===== config.mk =====
export PLATFORM = asap7
export DESIGN_NAME = cipher_share_collector
export DESIGN_NICKNAME = d
export VERILOG_FILES = /design/src/rtl/cipher_share_collector.sv
export SDC_FILE = /design/constraint.sdc
export NUM_CORES = 1
export LEC_CHECK = 0
export BUFFER_PORTS_ARGS = -buffer_cell BUFx4_ASAP7_75t_R
export CELL_PAD_IN_SITES_DETAIL_PLACEMENT = 1
export CELL_PAD_IN_SITES_GLOBAL_PLACEMENT = 1
export CORE_MARGIN = 0.75
export CORE_UTILIZATION = 47
export CORNER = WC
export CTS_CLUSTER_DIAMETER = 20
export DETAILED_ROUTE_END_ITERATION = 7
export PLACE_DENSITY = 0.84
export SKIP_CTS_REPAIR_TIMING = 1
export SYNTH_ARGS = -nofsm -noshare
export SYNTH_HDL_FRONTEND = slang
export SYNTH_SLANG_ARGS = --single-unit

===== constraint.sdc =====
# times in ps, capacitances in fF
create_clock -name clk -period 615 [get_ports clk]
set_input_delay 30.75 -clock clk [delete_from_list [all_inputs] [get_ports clk]]
set_output_delay 30.75 -clock clk [all_outputs]
set_load 0.5 [all_outputs]

===== src/rtl/cipher_share_collector.sv =====
// Deserialises the bit-serial cipher shares of the threshold SIMON datapath into blocks with a one-deep output buffer.
// Build option COLLECTOR_KEEP_SHARES_EN keeps the two shares apart (out_data = share A, out_data_b = share B).
module cipher_share_collector #(
  parameter int BLOCK_BITS = 128,
  parameter int CNT_W      = 7
) (
  input  logic                  clk,
  input  logic                  rst,
  input  logic                  bit_valid,
  input  logic                  block_start,
  input  logic                  share_a_bit,
  input  logic                  share_b_bit,
  input  logic                  out_ready,
  input  logic                  clr_overrun,
  output logic                  out_valid,
  output logic [BLOCK_BITS-1:0] out_data,
`ifdef COLLECTOR_KEEP_SHARES_EN
  output logic [BLOCK_BITS-1:0] out_data_b,
`endif
  output logic                  overrun,
  output logic [CNT_W-1:0]      bit_count
);

  // out_valid/out_ready: a block transfers on every edge where both are high. Once raised,
  // out_valid stays high and out_data stays stable until that transfer happens.
  typedef enum logic {EMPTY = 1'b0, FULL = 1'b1} state_e;

  state_e                state_q, state_d;
  logic [CNT_W-1:0]      cnt_q, cnt_d;
  logic [BLOCK_BITS-1:0] sr_a_q, sr_a_d, cand_a, data_a_q;
  logic                  overrun_q, overrun_d;
  logic                  lane_a_bit;
  logic                  completion, handshake, load, drop;

`ifdef COLLECTOR_KEEP_SHARES_EN
  logic [BLOCK_BITS-1:0] sr_b_q, sr_b_d, cand_b, data_b_q;
  assign lane_a_bit = share_a_bit;
  assign cand_b     = {share_b_bit, sr_b_q[BLOCK_BITS-1:1]};
  assign sr_b_d     = bit_valid ? cand_b : sr_b_q;
  assign out_data_b = data_b_q;
`else
  assign lane_a_bit = share_a_bit ^ share_b_bit;
`endif

  assign cand_a     = {lane_a_bit, sr_a_q[BLOCK_BITS-1:1]};
  assign sr_a_d     = bit_valid ? cand_a : sr_a_q;
  assign completion = bit_valid & ~block_start & (cnt_q == CNT_W'(BLOCK_BITS - 1));
  assign handshake  = (state_q == FULL) & out_ready;

  always_comb begin
    cnt_d = cnt_q;
    if (block_start)     cnt_d = bit_valid ? CNT_W'(1) : '0;
    else if (completion) cnt_d = '0;
    else if (bit_valid)  cnt_d = cnt_q + CNT_W'(1);
  end

  // Holding-register FSM: state register
  always_ff @(posedge clk) begin
    if (rst) state_q <= EMPTY;
    else     state_q <= state_d;
  end

  // Holding-register FSM: next state
  always_comb begin
    state_d = state_q;
    case (state_q)
      EMPTY:   if (completion) state_d = FULL;
      FULL:    if (handshake && !completion) state_d = EMPTY;
      default: state_d = EMPTY;
    endcase
  end

  // Holding-register FSM: outputs and load/drop decisions
  always_comb begin
    out_valid = (state_q == FULL);
    load      = completion & ((state_q == EMPTY) | out_ready);
    drop      = completion & (state_q == FULL) & ~out_ready;
    overrun_d = overrun_q;
    if (drop)             overrun_d = 1'b1;
    else if (clr_overrun) overrun_d = 1'b0;
  end

  always_ff @(posedge clk) begin
    if (rst) begin
      cnt_q     <= '0;
      sr_a_q    <= '0;
      data_a_q  <= '0;
      overrun_q <= 1'b0;
    end else begin
      cnt_q     <= cnt_d;
      sr_a_q    <= sr_a_d;
      overrun_q <= overrun_d;
      if (load) data_a_q <= cand_a;
    end
  end

`ifdef COLLECTOR_KEEP_SHARES_EN
  always_ff @(posedge clk) begin
    if (rst) begin
      sr_b_q   <= '0;
      data_b_q <= '0;
    end else begin
      sr_b_q <= sr_b_d;
      if (load) data_b_q <= cand_b;
    end
  end
`endif

  assign out_data  = data_a_q;
  assign overrun   = overrun_q;
  assign bit_count = cnt_q;

endmodule


==> results of run 1 <==
==> per-stage QoR <==
step                std cells  hold slack, ps  setup WS (ps)  total power [uW]
finish                   1390           12.10          119.8             807.1
global route             1390           5.287          107.2             827.4
CTS                      1378          -65.14          126.6             809.2
detailed placement       1318           79.70          134.8             485.9
global placement         1318           80.02          143.0             484.7
floorplan                1325           46.37          152.0             491.6
==> synthesized netlist by cell type, drive strengths merged <==
cell type,n,area share (%)
AND2,3,0.15
OR2,3,0.15
AO21,2,0.10
BUF,309,13
AOI21,2,0.14
NAND2,129,6.6
OA21,58,3.5
NOR2,3,0.15
DFFHQN,264,45
AND3,2,0.10
OR3,17,0.87
INV,209,5.4
XOR2,1,0.094
OR5,61,4.2
OA211,198,14
AOI211,58,6.0
AND5,2,0.14
XNOR2,3,0.28
OAI21,1,0.068
==> cell type report <==
type                    count  share of cell area, %
clock buffers              55                  4.534
clock inverters             5                 0.2217
inverters                 209                  5.207
multi-input cells         543                  34.59
flip-flops and latches    264                  43.38
well taps                 140                  2.300
repair buffers            174                  9.765
==> registers in the layout (all words and copies together) (netlist names) <==
signal / count
bit_count: 7
out_data: 128
out_valid: 1
overrun: 1
sr_a_q: 127
==> kinds of logic after synthesis <==
logic type      Yosys count  share of synthesized area [%]
simple gates            220                          12.37
xor+xnor                  4                         0.3763
compound gates          319                          23.28
flops                   264                          45.16
buf+inv                 518                          18.82
==> worst max-delay path, cell delays in order, from the launching register on <==
cell and delay (ps):
DFFHQNx1_ASAP7_75t_R 101, OR2x2_ASAP7_75t_R 49, OR5x1_ASAP7_75t_R 82, BUFx2_ASAP7_75t_R 93, OR5x1_ASAP7_75t_R 92, NAND2x1_ASAP7_75t_R 21, BUFx2_ASAP7_75t_R 28
==> layer usage <==
layer / share of wire, % / vias to the layer above / track usage, %
M7: 0 / - / 0
M3: 49 / 535 / 18.43
M1: - / 4064 / -
M6: 0 / 0 / 0
M2: 41 / 5901 / 21.50
M4: 6.7 / 125 / 1.848
M5: 3.2 / 0 / 2.236
==> power breakdown <==
group	internal (uW)	switching (uW)	leakage [uW]
clock network	190	142	0.151
logic	21.5	26.5	1.58
registers	415	9.40	0.696
total	626	178	2.43
==> how the worst min path moves through the flow <==
| stage | endpoint | slack [ps] | depth (start not counted) | from |
|---|---|---|---|---|
| after global placement | overrun | 80 | 3 | clr_overrun |
| after global routing | sr_a_q[110] | 5 | 3 | bit_valid |
| after floorplan | overrun | 46 | 2 | clr_overrun |
| after detailed placement | overrun | 80 | 3 | clr_overrun |
| after CTS | overrun | -65 | 3 | clr_overrun |
| final | sr_a_q[110] | 12 | 3 | bit_valid |
==> results.md, run 1 <==
* Total length of routed M3 wires at 1605 um
* Fin. Hold Viols at 0
* Crit Path Max Fanout at 37
* Routed length per placed instance at 2.348 um
* Mapped Area at 170.5 sq um
* Sequential cell area fraction in the yosys report at 45.16%
* First drt pass iteration count at 4
* Final critical delay including setup and external delays at 495.2 ps
* HPWL after detailed placement at 1985 um
* Full die area at 422.1 sq um
* Final setup violating endpoints at 0
* Via density at 7.644
* Pin count of the biggest net entering global routing at 95
* N_diodes at 0
* Multi-input gate area in the final layout at 61.41 sq um
* Crit path arrival time at 607 ps
* Final-stage net count at 1,234
* Maximum root-to-sink buffer count at 3
* Clock tree from TritonCTS: done
* Setup slack, reg-to-reg at 120 ps
* Total length of routed wires at 3264 um
* Endpoint of the most critical register-to-register path: overrun
* Number of global-route vias before repair at 10,036
* DRT iter0 DRCs at 300
* Filler Cell Count at 2,244
* Cell depth of the worst flop-to-flop path at 6
* Status: complete, no violations
* Clock sink count at 264
* Storage element area at 77.01 sq um
* Capture point of the worst path: overrun
* Max Freq at 2019 MHz
* Max IR drop VDD at 1.611 mV
* Post-route clock period utilization at 80.52%
* Measured slew at the worst slew-check pin at 269.0 ps
* Headroom to the max-slew limit at 15.95%
* M4 WL at 220 um
* Crit. Startpoint: bit_count[4]
* I/O Buffers at 144
* TNS Setup at 0 ps
* Number of clock buffers inserted by TritonCTS at 34
* Layout overhead on the synthesized area at 4.131%
* Total routing resource utilization after global routing at 9.055%
* Clock edge transition at the registers on the reported setup and hold paths at 23 ps
* Syn Inst Count at 1,325
* Seq cells post-synth at 264
* Startpoint kind of the worst setup timing path: flop
* Synthesized netlist net count at 1,333
* Worst hold path type: in -> reg
* Clock H-tree levels at 2
* Final cell area excluding filler cells at 177.5 sq um
* Total DRC errors in the routed layout at 0
* Element type at the critical path end: flop
* Unrepaired setup endpoints after global routing: false
* Final number of max-transition violations at 0
* Skew final at 10.20 ps
* Clock root buffer: BUFx4_ASAP7_75t_R
* Initial Util at 47.46%
* Wire length of the first global-routing pass at 5132 um
* Clock Latency Late Sink at 134 ps
* Average size of a mapped cell at 0.1287 sq um
* Most frequent cells in the layout: 263 x DFFHQNx1_ASAP7_75t_R, 206 x INVx1_ASAP7_75t_R, 198 x OA211x2_ASAP7_75t_R
* Proportion of layout cells with a drive suffix above 1 at 40.32%
* Final ANT Viol Nets at 0
* Via count at 10,625
* Distinct cell type count after synthesis at 22
* Core area at 359.3 sq um
* Power per cell area at 4546 nW/um^2
* Commonest non-fill, non-tap cell in the layout: DFFHQNx1_ASAP7_75t_R
* Utilization after layout at 49.42%
* Static power due to leakage at 2.430 uW
* Width of the die at 20.55 um
* Number of cell rows at 70
* GRT Residual Overflow at 0
* Top-level port count at 145
* Total cell area at the placement stage at 168.2 sq um
* Die Y-Extent at 20.55 um
* Path type of the worst setup path: reg -> reg
* Number of max-cap violations at 0
* Worst Path Required at 727 ps
* R2R Path Start: bit_count[4]
* Global placement routability congestion at 0.5333
* Synthesis warning total at 1
* Wire length the detailed router placed on M2 at 1333 um
(Power assumes the default switching activity.)
==> inputs of run 2 (changes only) <==
Settings changed: ABC_AREA set to 1, CORE_UTILIZATION 47 to 48.
Clock period 615 ps to 500 ps, I/O delays scaled along.
==> run 2 against run 1 <==
  * Utilization grew 5.2 points
  * Sequential power grew 21%
  * Via count grew 5.8%
  * Critical path type unchanged
==> results.md, run 2 <==
* Status: complete, no violations
* Maximum root-to-sink buffer count at 3 (unchanged)
* Skew final at 9.246 ps (-0.9507 ps)
* Number of global-route vias before repair at 10,837 (+8.0%)
* Cell-internal power at 791.5 uW (+26%)
* Die Y-Extent at 20.80 um (+1.2%)
* Via count at 11,241 (+5.8%)
* Clock tree from TritonCTS: done
* Top area cells in the synthesized netlist: DFFHQNx1_ASAP7_75t_R 43%, OA21x2_ASAP7_75t_R 15%, NAND3x1_ASAP7_75t_R 12%
* Count of cells along the worst hold path at 5 (+2)
* Path type of the worst setup path: reg -> reg
* Total routing resource utilization after global routing at 9.296% (+0.24 points)
* Most used standard cell by instance count after synthesis: INVx1_ASAP7_75t_R
* Filler Cell Count at 2,462 (+9.7%)
* N_diodes at 0 (unchanged)
* Worst Path Required at 603 ps (-124 ps)
* Proportion of register bits with asynchronous set or reset after synthesis at 0% (unchanged)
* Width of the die at 20.80 um (+1.2%)
* Crit path arrival time at 547 ps (-61 ps)
* Final ANT Viol Nets at 0 (unchanged)
* Worst-path cell with the longest stage delay: DFFHQNx1_ASAP7_75t_R
* Via density at 7.012 (-8.3%)
* Worst hold path type: in -> reg
* Average size of a mapped cell at 0.1354 sq um (+5.2%)
* Fraction of synthesized cell area taken by the top area cell type at 43.05% (-2.1 points)
* Routed length per placed instance at 2.077 um (-12%)
* Number of clock buffers inserted by TritonCTS at 34 (unchanged)
* Adder-cell area share of the yosys netlist at 0% (unchanged)
* Element type at the critical path end: flop
* Synth Flop Type: DFFHQNx1_ASAP7_75t_R
* Static power due to leakage at 2.748 uW (+13%)
* Fin. Hold Viols at 0 (unchanged)
* Pin count of the biggest net entering global routing at 130 (+37%)
* Max FFs per register at 128 (unchanged)
* Layout overhead on the synthesized area at 12.86%
* Final-stage net count at 1,445 (+17%)
* Largest family of logic cells by synthesized area: compound AO/OA/AOI/OAI gates
* Number of max-cap violations at 0 (unchanged)
* Clk pwr share at 41.4% (+0.2 points)
* Xor/xnor share of the synthesized area at 0.1794% (-0.20 points)
* Wire length of the first global-routing pass at 5372 um (+4.7%)
* Headroom to the max-slew limit at 1.778% (-14 points)
* Utilization after layout at 54.61% (+5.2 points)
* Full die area at 432.7 sq um (+2.5%)
* Max Freq at 2252 MHz (+12%)
* Unrepaired setup endpoints after global routing: false
* First drt pass iteration count at 6 (+2)
* Sequential cell area fraction in the yosys report at 43.05% (-2.1 points)
* Simple-gate portion of the synthesized area at 13.04% (+0.67 points)
* Share of total power in combinational logic at 8.0% (+1.9 points)
* HPWL after detailed placement at 2126 um (+7.1%)
* Clock edge transition at the registers on the reported setup and hold paths at 22 ps (about the same)
* Power per cell area at 5032 nW/um^2 (+11%)
* Cell-by-cell listing of the critical path: NOR2x1 > AND2x4 > NAND3x2 > BUFx6f > OAI21x1 > AOI21x1
* Top-level port count at 145 (unchanged)
* Total length of routed wires at 3330 um (+2.0%)
* Clock Latency Late Sink at 134 ps (about the same)
* Logic depth of the worst setup path including buffers at 6 (unchanged)
* Final setup violating endpoints at 0 (unchanged)
* Top post-synthesis cells by count: 269 x INVx1_ASAP7_75t_R, 264 x DFFHQNx1_ASAP7_75t_R, 257 x OA21x2_ASAP7_75t_R, 131 x OAI21x1_ASAP7_75t_R
* GRT Residual Overflow at 0 (unchanged)
* Cell depth of the worst flop-to-flop path at 6 (unchanged)
* Compound-cell area share of the yosys netlist at 31.72% (+8.4 points)
* Core area at 369.6 sq um (+2.9%)
* TNS Setup at 0 ps (unchanged)
* Global placement routability congestion at 0.5233 (-1.9%)
* Commonest non-fill, non-tap cell in the layout: INVx1_ASAP7_75t_R
* Seq cells post-synth at 264 (unchanged)
* Final cell area excluding filler cells at 201.8 sq um (+14%)
* Total DRC errors in the routed layout at 0 (unchanged)
* Startpoint kind of the worst setup timing path: flop
* Syn Inst Count at 1,321 (-0.30%)
* Max IR drop VDD at 1.539 mV (-4.5%)
* Final critical delay including setup and external delays at 444.0 ps (-51.17 ps)
* Number of cell rows at 71 (+1.4%)
* Post-route clock period utilization at 88.80% (+8.3 points)
* Synthesis warning total at 1 (unchanged)
* Total cell area at the placement stage at 191.7 sq um (+14%)
* Clock H-tree levels at 2 (unchanged)
* Cell type contributing the most total cell area after synthesis: DFFHQNx1_ASAP7_75t_R
* Buffer and inverter count on the worst path at 1 (-1)
* Category of cells accounting for the largest share of critical-path delay: simple AND/OR/NAND/NOR gates
* Clock sink count at 264 (unchanged)
* Measured slew at the worst slew-check pin at 314.3 ps (+45.34 ps)
* Clock root buffer: BUFx4_ASAP7_75t_R
* Final number of max-transition violations at 0 (unchanged)
* Net load switching power at 221.4 uW (+24%)
* Most frequent cells in the layout: 267 x INVx1_ASAP7_75t_R, 264 x DFFHQNx1_ASAP7_75t_R, 257 x OA21x2_ASAP7_75t_R
* Sequential share of power at 50.6% (-2.0 points)
* Crit Path Max Fanout at 54 (+46%)
* Distinct cell type count after synthesis at 24 (+9.1%)
* Initial Util at 48.39% (+0.93 points)
* Synthesized netlist net count at 1,329 (-0.30%)
* Critical Path Max Stage Delay at 99 ps (about the same)
* DRT iter0 DRCs at 280 (-6.7%)
* Switching share of total power at 21.80% (-0.29 points)
* Proportion of layout cells with a drive suffix above 1 at 35.73% (-4.6 points)
* Mapped Area at 178.8 sq um (+4.9%)
* Total power at 1016 uW (+26%)
* I/O Buffers at 144 (unchanged)
-- run 2: cell types whose count changed after synthesis, moves of 61 or more --
| cell | delta |
|---|---|
| AOI21x1_ASAP7_75t_R | +127 |
| OA211x2_ASAP7_75t_R | -198 |
| OAI21x1_ASAP7_75t_R | +130 |
| OR5x1_ASAP7_75t_R | -61 |
| OA21x2_ASAP7_75t_R | +199 |
| INVx1_ASAP7_75t_R | +61 |
| NAND2x1_ASAP7_75t_R | -124 |
| NAND3x1_ASAP7_75t_R | +129 |
| BUFx2_ASAP7_75t_R | -216 |
-- run 2: kinds of logic after synthesis --
kind of cell,Yosys count
flip-flops,264
XOR/XNOR,2
AO/OA/AOI/OAI,519
AND/OR/NAND/NOR,153
buffers and inverters,383
-- run 2: final timing paths --
check / from / end / slack [ps]
setup / recovery: bit_count[0] / out_data[46] / 56
hold / removal: share_b_bit / out_data[127] / 10
setup reg to reg: bit_count[0] / out_data[46] / 56
hold reg to reg: out_data[52] / out_data[52] / 93
-- run 2: power groups by stage --
stage | sequential, uW | clock [uW] | combinational (uW)
detailed placement | 530 | 0 | 78.9
floorplan | 530 | 0 | 71.5
global placement | 530 | 0 | 78.0
finish | 514 | 420 | 81.1
CTS | 514 | 426 | 79.4
global route | 515 | 443 | 85.5
-- run 2: routing by layer --
| metal | GRT usage, % | wire length [um] |
|---|---|---|
| M4 | 2.417 | 223 |
| M3 | 19.24 | 1636 |
| M7 | 0 | 0 |
| M6 | 0 | 0 |
| M2 | 21.49 | 1370 |
| M5 | 1.989 | 100 |
-- run 2: metrics by stage --
stage / hold slack [ps] / setup slack (ps) / cells
2_1_floorplan: 41.69 / 151.1 / 1321
3_3_place_gp: 76.77 / 99.95 / 1524
3_5_place_dp: 77.12 / 92.75 / 1524
4_1_cts: -69.21 / 74.52 / 1584
5_1_grt: 2.945 / 42.29 / 1603
6_report: 9.861 / 55.98 / 1603
-- run 2: area by class of cell --
type                    count  area [sq um]  area share, %
clock buffers              60         8.661          4.291
flip-flops and latches    264         76.98          38.14
well taps                 142         4.141          2.052
repair buffers            193         19.71          9.767
inverters                 270         11.96          5.924
multi-input cells         674         80.37          39.82
-- run 2: worst register-to-register path: cells and delay by family, from the launching register on --
family          cells  stage delay, ps
simple gates        3             116
buf+inv             1              60
flops               1              99
compound gates      2             137
